<file path="src/rtl/if_fetch.sv">
// Instruction fetch front end: issues PC-addressed requests to instruction
// memory under a credit limit, pairs in-order responses with their PCs and
// buffers them in a small instruction queue for decode. A flush discards all
// queued and in-flight work; late responses are counted off via drop_cnt.
//
// Handshakes: every channel transfers on a cycle where valid && ready are both
// high at the rising clock edge. pc_valid/pc_ready is the PC register channel,
// imem_req_valid/imem_req_ready the memory request channel (same transfer as
// the PC channel), inst_valid/inst_ready the decode channel. imem_rsp_valid has
// no ready: memory responses are always absorbed.
module if_fetch #(
   parameter int DEPTH = 2
) (
   input  logic        clk,
   input  logic        rst,
   input  logic [31:0] pc_in,
   input  logic        pc_valid,
   output logic        pc_ready,
   input  logic        flush,
   output logic        imem_req_valid,
   output logic [31:0] imem_req_addr,
   input  logic        imem_req_ready,
   input  logic        imem_rsp_valid,
   input  logic [31:0] imem_rsp_data,
   output logic        inst_valid,
   input  logic        inst_ready,
   output logic [31:0] inst_out,
   output logic [31:0] inst_pc
);

   localparam int PW = (DEPTH > 1) ? $clog2(DEPTH) : 1;
   localparam int CW = $clog2(DEPTH) + 1;
   localparam int SW = CW + 2;

   // occupancy counters
   logic [CW-1:0] count_q, count_d;
   logic [CW-1:0] outstanding_q, outstanding_d;
   logic [CW-1:0] drop_cnt_q, drop_cnt_d;

   // instruction queue and pending-PC FIFO pointers
   logic [PW-1:0] q_rd_ptr_q, q_rd_ptr_d;
   logic [PW-1:0] q_wr_ptr_q, q_wr_ptr_d;
   logic [PW-1:0] pf_rd_ptr_q, pf_rd_ptr_d;
   logic [PW-1:0] pf_wr_ptr_q, pf_wr_ptr_d;

   // storage
   logic [31:0] q_data_q [DEPTH];
   logic [31:0] q_data_d [DEPTH];
   logic [31:0] q_pc_q   [DEPTH];
   logic [31:0] q_pc_d   [DEPTH];
   logic [31:0] pf_pc_q  [DEPTH];
   logic [31:0] pf_pc_d  [DEPTH];

   logic [SW-1:0] credit_sum;
   logic [SW-1:0] drop_sum;
   logic          credit;
   logic          accept;
   logic          rsp_take;
   logic          rsp_drop;
   logic          rsp_orphan;
   logic          pop;

   function automatic logic [PW-1:0] ptr_inc(input logic [PW-1:0] p);
      if (p == PW'(DEPTH - 1)) begin
         return '0;
      end
      return p + PW'(1);
   endfunction

   // Credit and handshake decode from registered occupancy only
   always_comb begin
      credit_sum     = SW'(drop_cnt_q) + SW'(outstanding_q) + SW'(count_q);
      credit         = (credit_sum < SW'(DEPTH));
      imem_req_valid = pc_valid && credit && !flush;
      imem_req_addr  = pc_in;
      pc_ready       = imem_req_ready && credit && !flush;
      accept         = pc_valid && pc_ready;
      inst_valid     = (count_q != '0);
      inst_out       = inst_valid ? q_data_q[q_rd_ptr_q] : '0;
      inst_pc        = inst_valid ? q_pc_q[q_rd_ptr_q] : '0;
      pop            = inst_valid && inst_ready && !flush;
      rsp_orphan     = (outstanding_q == '0) && (drop_cnt_q == '0);
      rsp_take       = imem_rsp_valid && (drop_cnt_q == '0) && !rsp_orphan && !flush;
      rsp_drop       = imem_rsp_valid && (drop_cnt_q != '0);
      drop_sum       = SW'(drop_cnt_q) + SW'(outstanding_q)
                       - ((imem_rsp_valid && !rsp_orphan) ? SW'(1) : SW'(0));
   end

   // Next-state computation for counters, pointers and storage
   always_comb begin
      count_d       = count_q;
      outstanding_d = outstanding_q;
      drop_cnt_d    = drop_cnt_q;
      q_rd_ptr_d    = q_rd_ptr_q;
      q_wr_ptr_d    = q_wr_ptr_q;
      pf_rd_ptr_d   = pf_rd_ptr_q;
      pf_wr_ptr_d   = pf_wr_ptr_q;
      q_data_d      = q_data_q;
      q_pc_d        = q_pc_q;
      pf_pc_d       = pf_pc_q;
      if (flush) begin
         // everything in flight becomes a response to discard
         count_d       = '0;
         outstanding_d = '0;
         drop_cnt_d    = drop_sum[CW-1:0];
         q_rd_ptr_d    = '0;
         q_wr_ptr_d    = '0;
         pf_rd_ptr_d   = '0;
         pf_wr_ptr_d   = '0;
      end else begin
         if (accept) begin
            pf_pc_d[pf_wr_ptr_q] = pc_in;
            pf_wr_ptr_d          = ptr_inc(pf_wr_ptr_q);
         end
         if (rsp_take) begin
            q_data_d[q_wr_ptr_q] = imem_rsp_data;
            q_pc_d[q_wr_ptr_q]   = pf_pc_q[pf_rd_ptr_q];
            q_wr_ptr_d           = ptr_inc(q_wr_ptr_q);
            pf_rd_ptr_d          = ptr_inc(pf_rd_ptr_q);
         end
         if (rsp_drop) begin
            drop_cnt_d = drop_cnt_q - CW'(1);
         end
         if (pop) begin
            q_rd_ptr_d = ptr_inc(q_rd_ptr_q);
         end
         case ({accept, rsp_take})
            2'b10:   outstanding_d = outstanding_q + CW'(1);
            2'b01:   outstanding_d = outstanding_q - CW'(1);
            default: outstanding_d = outstanding_q;
         endcase
         case ({rsp_take, pop})
            2'b10:   count_d = count_q + CW'(1);
            2'b01:   count_d = count_q - CW'(1);
            default: count_d = count_q;
         endcase
      end
   end

   // Control state with synchronous reset
   always_ff @(posedge clk) begin
      if (rst) begin
         count_q       <= '0;
         outstanding_q <= '0;
         drop_cnt_q    <= '0;
         q_rd_ptr_q    <= '0;
         q_wr_ptr_q    <= '0;
         pf_rd_ptr_q   <= '0;
         pf_wr_ptr_q   <= '0;
      end else begin
         count_q       <= count_d;
         outstanding_q <= outstanding_d;
         drop_cnt_q    <= drop_cnt_d;
         q_rd_ptr_q    <= q_rd_ptr_d;
         q_wr_ptr_q    <= q_wr_ptr_d;
         pf_rd_ptr_q   <= pf_rd_ptr_d;
         pf_wr_ptr_q   <= pf_wr_ptr_d;
      end
   end

   // Data storage; contents are only meaningful behind valid pointers
   always_ff @(posedge clk) begin
      q_data_q <= q_data_d;
      q_pc_q   <= q_pc_d;
      pf_pc_q  <= pf_pc_d;
   end

   // A response with nothing outstanding and nothing to drop is a memory bug
   a_no_orphan_rsp: assert property (@(posedge clk) disable iff (rst)
      imem_rsp_valid |-> !rsp_orphan);

endmodule

</file>
<file path="config.mk">
export PLATFORM = ihp-sg13g2
export DESIGN_NAME = if_fetch
export DESIGN_NICKNAME = d
export VERILOG_FILES = /design/src/rtl/if_fetch.sv
export SDC_FILE = /design/constraint.sdc
export NUM_CORES = 1
export LEC_CHECK = 0
export BUFFER_PORTS_ARGS = -buffer_cell sg13g2_buf_2
export CAP_MARGIN = 40
export CORE_MARGIN = 22
export CORE_UTILIZATION = 45
export DETAILED_ROUTE_END_ITERATION = 12
export MAX_ROUTING_LAYER = Metal4
export PLACE_DENSITY = 0.67
export SLEW_MARGIN = 20
export SYNTH_ARGS = -nofsm -noshare
export SYNTH_HDL_FRONTEND = slang
export SYNTH_SLANG_ARGS = --single-unit
</file>
<file path="constraint.sdc">
create_clock -name clk -period 4 [get_ports clk]
set_input_delay 0.8 -clock clk [delete_from_list [all_inputs] [get_ports clk]]
set_output_delay 0.8 -clock clk [all_outputs]
set_load 0.01 [all_outputs]
</file>
==> results of run 1 <==
## where the power goes
part           switching [µW]  internal (µW)  total [µW]
clock                     583           1140        1720
combinational             119            177         296
sequential               69.9           3020        3090
total                     772           4330        5110
## cell usage in the layout, fill, tap and decap left out, types with 5 or more instances in the layout
master	n
nand2b_1	67
tiehi	202
nor2_1	8
and2_1	5
dfrbpq_1	202
o21ai_1	6
buf_1	60
buf_8	5
buf_2	171
a21oi_1	69
mux2_1	223
buf_16	29
nand2_1	70
nand4_1	5
inv_1	8
## kinds of logic (layout without fill, tap and decap cells)
group | count (synthesis) | in the layout | share of synthesized area, %
flops | 202 | 202 | 57.3
simple gates | 176 | 176 | 8.68
buf+inv | 96 | 273 | 5.70
xor+xnor | 5 | 5 | 0.420
compound gates | 81 | 81 | 4.38
other cells | 1 | 202 | 0.0420
mux | 224 | 224 | 23.5
## state kept, by name (all words and copies together) (netlist names), 2 cells and up
register       cells
q_data_q          64
outstanding_q      2
pf_pc_q           64
drop_cnt_q         2
count_q            2
q_pc_q            64
## layer usage
| metal | GRT usage (%) | vias to the layer above | share of wire, % |
|---|---|---|---|
| Metal1 | - | 3371 | - |
| Metal2 | 16.5 | 2633 | 55 |
| Metal3 | 11.1 | 36 | 45 |
| Metal4 | 0 | 0 | 0.57 |
| Metal5 | - | - | 0 |
## worst reg2reg max path, stage by stage (launching register included)
cell and delay (ns):
dfrbpq_1 0.24, nor2_1 0.15, and3_1 0.27, nand2_1 0.24, buf_1 0.25, buf_2 0.20, buf_1 0.22, mux2_1 0.18
## final timing paths
path	to	slack, ns	cells past startpoint
min	pf_pc_q[42]	0.31	1
max	inst_out[27]	1.55	6
max reg2reg	q_data_q[17]	2.13	7
min reg2reg	pf_pc_q[42]	0.31	1
## metrics by stage
step | utilization, % | total power [µW] | hold slack [ns]
after floorplan | - | 3310 | 0.299
after global placement | 52.4 | 3400 | 0.308
after detailed placement | 52.4 | 3410 | 0.310
after CTS | 56.2 | 5130 | 0.317
after global routing | 56.2 | 5250 | 0.320
final | 56.2 | 5110 | 0.314
## cell type report
class	count	area, µm²
fillers	2009	16500
flip-flops and latches	202	9900
multi-input cells	486	6400
repair buffers	231	1990
tie cells	202	1470
clock buffers	34	1430
inverters	8	43.5
==> flow_summary.yaml, run 1 <==
drt:
  wl_metal3_um: 13400
  wl_per_cell_um: 25.7
  num_vias: 6040
  ant_nets: 0
  drc: 0
  drt_first_iter_violations: 202
  vias_per_cell: 5.19
  wl_um: 29900
  wl_metal4_um: 171
  drt_first_pass_iters: 4
  metal2_length_um: 16300
synth:
  synth_top_area_share_pct: 57.3
  synth_top_area_cell: "dfrbpq_1"
  synth_cell_types: 32
  synth_common_cells: "223 x mux2_1, 202 x dfrbpq_1, 70 x nand2_1"
  syn_area_mm2: 0.0173
  ys.flop_type: "dfrbpq_1"
  ys_seq_area_share_pct: 57.3
  netlist_top_cells_area: "dfrbpq_1 57%, mux2_1 23%, a21oi_1 3.6%"
  synthCells: 785
  yosysMostFrequentCell: "mux2_1"
  avgSynthCellArea_um2: 22.0
  synth-seq-cells: 202
  yosysWarnings: 1
global_routing:
  grt_max_degree: 9
  antenna_found_initial: 0
  grt_pass1_wl_um: 45700
  grt_pass1_vias: 6760
  grt.overflow.total: 0
  grt_usage_pct: 9.38
die:
  die-area_mm2: 0.0576
  core_mm2: 0.0378
  die_x_um: 240
  pin_count: 170
  nWellTaps: 0
  die_h_um: 240
  start_util_pct: 45.8
  num_rows: 51
cells_and_area:
  final_cell_area_mm2: 0.0212
  drive_gt1_share_pct: 18.1
  diodes: 0
  instances_no_fill: 1163
  nNetsFinal: 1233
  area_growth_pct: 22.8
timing:
  rsz0062_at_grt: "no"
  finalSetupTns_ns: 0
  timing.final.crit_share_pct: 61.3
  drv_fanout: 0
  finalSetupViolCount: 0
  slew_viol_final: 0
  fin_ws_ns: 1.55
  period_needed_ns: 2.45
  tightest_slew_ns: 0.403
  timing.fmax_ghz: 0.408
  slew-limit-headroom_pct: 83.9
  fin_skew_ns: 0.00489
  hold_violations: 0
cts:
  clkLatencyLatePin_ns: 0.30
  cts_tree: "built"
  clkSinkCount: 202
  cts_made_buffers: 31
  root_buffer: "buf_8"
  clk_path_buf_depth: 3
  h-tree-depth: 2
  clkTransAtPathRegs_ns: 0.03
  cts_resized: 0
  post-cts-setup-buffer-count: 0
  cts_hold_buf: 0
power_and_ir_drop:
  peakVddDrop_mv: 4.26
  power.density_mw_per_mm2: 241
  leakage_uw: 1.16
critical_path:
  crit_arrival_ns: 1.65
  criticalPathCategory: "flip-flop to primary output"
  crit_slowest_cell: "nor2_1"
  crit_buf_inv: 4
  crit_path_frequent_cell: "buf_1"
  worstPathRequired_ns: 3.20
  critPathMaxStageDelay_ns: 0.34
  startpoint: "count_q[1]"
  cp_cell_sequence: "nor2_1, buf_1, buf_1, buf_1, a21oi_1, buf_2"
  rr_startpoint: "drop_cnt_q[1]"
  worstSetupStartpointType: "flip-flop"
  cp_top_family: "buffers and inverters"
  endpoint_kind: "primary output"
  path_max_fanout: 8
placement:
  dp_hpwl_um: 23700
  dp.cells: 1129
  port_buffers: 169
  post_dp_cell_area_mm2: 0.0198
  routabilityCongestion: 0.685
  place_ws_ns: 1.48
worst_hold_path:
  hold_class: "flip-flop to flip-flop"
  min-delay-start: "pf_pc_q[42]"
outcome:
  status: "complete, no violations"
run:
  cap_violations: 0
Power figures use the tool's default switching activity.
==> inputs of run 2 (changes only) <==
Settings changed: PLACE_DENSITY 0.67 to 0.7.
Clock period 4 ns to 2 ns, I/O delays scaled along.
==> run 2 against run 1 <==
Against the previous run: cell area grew 0.68%; clock power up 99%; routed wire length rose by 0.30%; critical endpoint is now inst_pc[0]; largest power group unchanged; highest routed layer unchanged.
==> flow_summary.yaml, run 2 (synthesis results as in run 1) <==
cells_and_area:
  reg.largest.list: "pf_pc_q (64), q_data_q (64), q_pc_q (64)"
  final_common_cell: "mux2_1"
  drive_gt1_share_pct: 19.1
  nNetsFinal: 1247
  instances_no_fill: 1177
  final_cell_mix: "223 x mux2_1, 202 x dfrbpq_1, 202 x tiehi"
  area_growth_pct: 23.6
  diodes: 0
placement:
  dp_hpwl_um: 23800
  port_buffers: 169
  routabilityCongestion: 0.689
  dp.cells: 1143
timing:
  fin_skew_ns: 0.00348
  timing.final.crit_share_pct: 85.9
  drv_fanout: 0
  holdWs_ns: 0.231
  rsz0062_at_grt: "no"
  period_needed_ns: 1.72
  timing.fmax_ghz: 0.582
  hold_violations: 0
  slew-limit-headroom_pct: 89.3
  tightest_slew_ns: 0.268
  finalSetupTns_ns: 0
  slew_viol_final: 0
  finalSetupViolCount: 0
cts:
  h-tree-depth: 2
  cts_hold_buf: 0
  post-cts-setup-buffer-count: 0
  cts_resized: 0
  root_buffer: "buf_8"
  clkTransAtPathRegs_ns: 0.03
  cts_made_buffers: 31
  clkLatencyLatePin_ns: 0.30
  cts_tree: "built"
  clkSinkCount: 202
  clk_path_buf_depth: 3
power_and_ir_drop:
  power.density_mw_per_mm2: 477
  p_total_uw: 10200
  peakVddDrop_mv: 23.6
  leakage_uw: 1.16
critical_path:
  cp_top_family: "buffers and inverters"
  criticalPathCategory: "flip-flop to primary output"
  path_depth: 6
  critPathMaxStageDelay_ns: 0.24
  cp_cell_sequence: "buf_1, buf_2, buf_1, nand2_1, a21oi_1, buf_2"
  crit_slowest_cell: "dfrbpq_1"
  worstPathRequired_ns: 1.60
  r2r_slack_ns: 0.41
  crit_buf_inv: 4
  reg2reg_depth: 6
  crit_arrival_ns: 1.32
  path_max_fanout: 8
  endpoint_kind: "primary output"
  worstSetupStartpointType: "flip-flop"
  rr_startpoint: "drop_cnt_q[1]"
  r2r_end: "q_data_q[49]"
global_routing:
  grt_pass1_wl_um: 46400
  grt.overflow.total: 0
  grt_max_degree: 9
  antenna_found_initial: 0
  grt_usage_pct: 9.53
  grt_pass1_vias: 6801
worst_hold_path:
  hold_end: "drop_cnt_q[0]"
  min-delay-start: "rst"
  hold_class: "primary input to flip-flop"
  min_path_cells: 2
die:
  nWellTaps: 0
  start_util_pct: 45.8
  die_x_um: 240
  core_mm2: 0.0378
  die-area_mm2: 0.0576
  die_h_um: 240
  num_rows: 51
  pin_count: 170
drt:
  wl_per_cell_um: 25.5
  wl_metal4_um: 208
  num_vias: 6068
  metal2_length_um: 16500
  wl_um: 30000
  drc: 0
  wl_metal3_um: 13200
  ant_nets: 0
  vias_per_cell: 5.16
  drt_first_iter_violations: 234
  drt_first_pass_iters: 4
outcome:
  status: "complete, no violations"
run:
  cap_violations: 0
[run 2: cell count changes in the layout (fill, tap and decap cells not counted), sizes merged]
cell / before / now
buf: 265 / 279
[run 2: worst reg2reg max path: cells and delay by family, from the launching register on]
kind	cells	stage delay, ns
simple gates	3	0.52
mux	1	0.22
buf+inv	2	0.49
flops	1	0.24
[run 2: worst max-delay path by stage]
stage / from / endpoint / slack, ns
floorplan: imem_rsp_valid / q_pc_q[44] / 0.50
global placement: imem_rsp_valid / q_data_q[60] / 0.23
detailed placement: flush / pf_pc_q[55] / 0.18
CTS: q_rd_ptr_q / inst_out[11] / 0.20
global route: q_rd_ptr_q / inst_out[5] / 0.08
finish: q_rd_ptr_q / inst_pc[0] / 0.28
[run 2: area by class of cell]
cell class / instances / area, µm²
Inverter: 8 / 43.5
Tie cell: 202 / 1470
Clock buffer: 34 / 1430
Timing Repair Buffer: 245 / 2130
Multi-Input combinational cell: 486 / 6400
Sequential cell: 202 / 9900
Fill cell: 1956 / 16400
[run 2: through the flow]
step	setup slack (ns)	util, %	cell area, µm²
2_1_floorplan	0.499	-	18700
3_3_place_gp	0.232	52.8	19900
3_5_place_dp	0.180	52.8	19900
4_1_cts	0.204	56.6	21400
5_1_grt	0.0780	56.6	21400
6_report	0.281	56.6	21400
[run 2: power breakdown]
group | total, µW | internal [µW] | switching [µW]
Clock | 3430 | 2280 | 1160
Combinational | 588 | 355 | 233
Sequential | 6180 | 6040 | 141
[run 2: per-layer routing]
layer	global-route usage [%]	part of all wire (%)
Metal5	-	0
Metal4	0.0682	0.69
Metal3	11.1	44
Metal2	17.1	55
==> inputs of run 3 (changes only) <==
Settings changed: CELL_PAD_IN_SITES_DETAIL_PLACEMENT set to 1, CELL_PAD_IN_SITES_GLOBAL_PLACEMENT set to 2, CORE_UTILIZATION 45 to 43, PLACE_DENSITY 0.7 to unset, PLACE_DENSITY_LB_ADDON set to 0.1.
Clock period 2 ns to 2.15 ns, I/O delays scaled along.
==> run 3 against run 2 <==
Against the previous run: combinational power shrank 4.9%; global-route usage is 0.47 points higher; utilization fell by 2.1 points; clock skew rose by 0.0054 ns; register-to-register slack better by 0.20 ns; sequential power shrank 7.0%; critical path type unchanged; critical endpoint is now inst_pc[5]; largest power group unchanged.
==> flow_summary.yaml, run 3 (synthesis results as in run 1) <==
outcome:
  status: "complete, no violations"
drt:
  wl_metal3_um: 14800
  drt_first_pass_iters: 4
  wl_metal4_um: 14
  wl_um: 32500
  drc: 0
  ant_nets: 0
  drt_first_iter_violations: 213
  num_vias: 6003
  vias_per_cell: 5.08
  metal2_length_um: 17700
  wl_per_cell_um: 27.5
cts:
  cts_made_buffers: 31
  cts_resized: 0
  clkLatencyLatePin_ns: 0.30
  h-tree-depth: 2
  root_buffer: "buf_8"
  post-cts-setup-buffer-count: 0
  clkTransAtPathRegs_ns: 0.03
  cts_hold_buf: 0
  clkSinkCount: 202
  clk_path_buf_depth: 3
  cts_tree: "built"
cells_and_area:
  seqCellArea_mm2: 0.00990
  drive_gt1_share_pct: 19.0
  final_cell_mix: "223 x mux2_1, 202 x dfrbpq_1, 202 x tiehi"
  multi_input_comb_area_mm2: 0.00640
  fillers: 2448
  final_common_cell: "mux2_1"
  nNetsFinal: 1252
  reg.largest.list: "pf_pc_q (64), q_data_q (64), q_pc_q (64)"
  diodes: 0
  area_growth_pct: 24.1
  final_cell_area_mm2: 0.0215
critical_path:
  worstPathRequired_ns: 1.72
  path_depth: 6
  startpoint: "q_rd_ptr_q"
  critPathMaxStageDelay_ns: 0.31
  r2r_end: "q_data_q[23]"
  cp_top_family: "buffers and inverters"
  r2r_slack_ns: 0.61
  crit_buf_inv: 4
  criticalPathCategory: "flip-flop to primary output"
  worstSetupStartpointType: "flip-flop"
  reg2reg_depth: 7
  cp_cell_sequence: "buf_2, buf_1, buf_1, nand2_1, a21oi_1, buf_2"
  crit_slowest_cell: "dfrbpq_1"
  rr_startpoint: "drop_cnt_q[1]"
  path_max_fanout: 8
  cp-endpoint: "inst_pc[5]"
  endpoint_kind: "primary output"
  crit_arrival_ns: 1.47
placement:
  post_dp_cell_area_mm2: 0.0200
  dp_hpwl_um: 26000
  routabilityCongestion: 0.643
  port_buffers: 169
timing:
  period_needed_ns: 1.90
  tightest_slew_ns: 0.370
  slew-limit-headroom_pct: 85.2
  finalSetupTns_ns: 0
  finalSetupViolCount: 0
  timing.fmax_ghz: 0.525
  timing.final.crit_share_pct: 88.5
  drv_fanout: 0
  fin_skew_ns: 0.00893
  rsz0062_at_grt: "no"
  hold_violations: 0
  slew_viol_final: 0
die:
  start_util_pct: 43.9
  nWellTaps: 0
  die_x_um: 244
  die-area_mm2: 0.0598
  pin_count: 170
  num_rows: 52
  die_h_um: 244
  core_mm2: 0.0393
power_and_ir_drop:
  peakVddDrop_mv: 10.1
  netSwitchingFraction_pct: 15.3
  power_frac_comb_pct: 5.9
  clkPwrFrac_pct: 33.7
  power_switching_uw: 1450
  leakage_uw: 1.15
  p_seq_share_pct: 60.4
  cell_internal_pwr_uw: 8060
  power.density_mw_per_mm2: 444
global_routing:
  grt_usage_pct: 10.0
  grt_pass1_vias: 7099
  grt_max_degree: 9
  grt.overflow.total: 0
  antenna_found_initial: 0
  grt_pass1_wl_um: 49800
worst_hold_path:
  hold_class: "primary input to flip-flop"
run:
  cap_violations: 0
==> run 3: cell count changes in the layout (fill, tap and decap cells not counted), sizes merged <==
cell / previous run / this run
buf: 279 / 284
==> run 3: worst register-to-register path: cells and delay by family, from the launching register on <==
family                 cells  stage delay, ns
buffers and inverters      3            0.52
AND/OR/NAND/NOR            3            0.46
multiplexers               1            0.18
flip-flops                 1            0.24
==> run 3: area by class of cell <==
cell class                      count  share of cell area [%]
Multi-Input combinational cell    486                    29.8
Inverter                            8                   0.203
Timing Repair Buffer              250                    10.3
Sequential cell                   202                    46.1
Tie cell                          202                    6.83
Clock buffer                       34                    6.68
==> run 3: layer usage <==
| layer | up-vias | track usage, % | part of all wire, % |
|---|---|---|---|
| Metal5 | - | - | 0 |
| Metal3 | 4 | 11.9 | 46 |
| Metal2 | 2585 | 17.6 | 54 |
| Metal4 | 0 | 0 | 0.043 |
| Metal1 | 3414 | - | - |
==> run 3: power by group through the flow <==
stage | clock [µW] | sequential [µW] | combinational (µW)
3_5_place_dp | 0 | 5800 | 558
5_1_grt | 3400 | 5780 | 633
6_report | 3210 | 5750 | 559
2_1_floorplan | 0 | 5740 | 428
4_1_cts | 3270 | 5750 | 562
3_3_place_gp | 0 | 5780 | 545
==> run 3: worst min path at each step <==
| stage | startpoint | endpoint | cells after the start |
|---|---|---|---|
| after floorplan | pf_pc_q[33] | pf_pc_q[33] | 1 |
| after global placement | pf_pc_q[59] | pf_pc_q[59] | 1 |
| after detailed placement | q_data_q[12] | q_data_q[12] | 1 |
| after CTS | rst | drop_cnt_q[0] | 2 |
| after global routing | rst | drop_cnt_q[0] | 2 |
| final | rst | drop_cnt_q[0] | 2 |
==> run 3: metrics by stage <==
step | hold slack (ns) | cells | setup slack, ns | util [%] | total power, µW
after floorplan | 0.299 | 986 | 0.619 | - | 6170
after global placement | 0.308 | 1148 | 0.356 | 50.9 | 6330
after detailed placement | 0.310 | 1148 | 0.313 | 50.9 | 6350
after CTS | 0.237 | 1182 | 0.184 | 54.5 | 9580
after global routing | 0.226 | 1182 | 0.0724 | 54.5 | 9810
final | 0.255 | 1182 | 0.247 | 54.5 | 9520
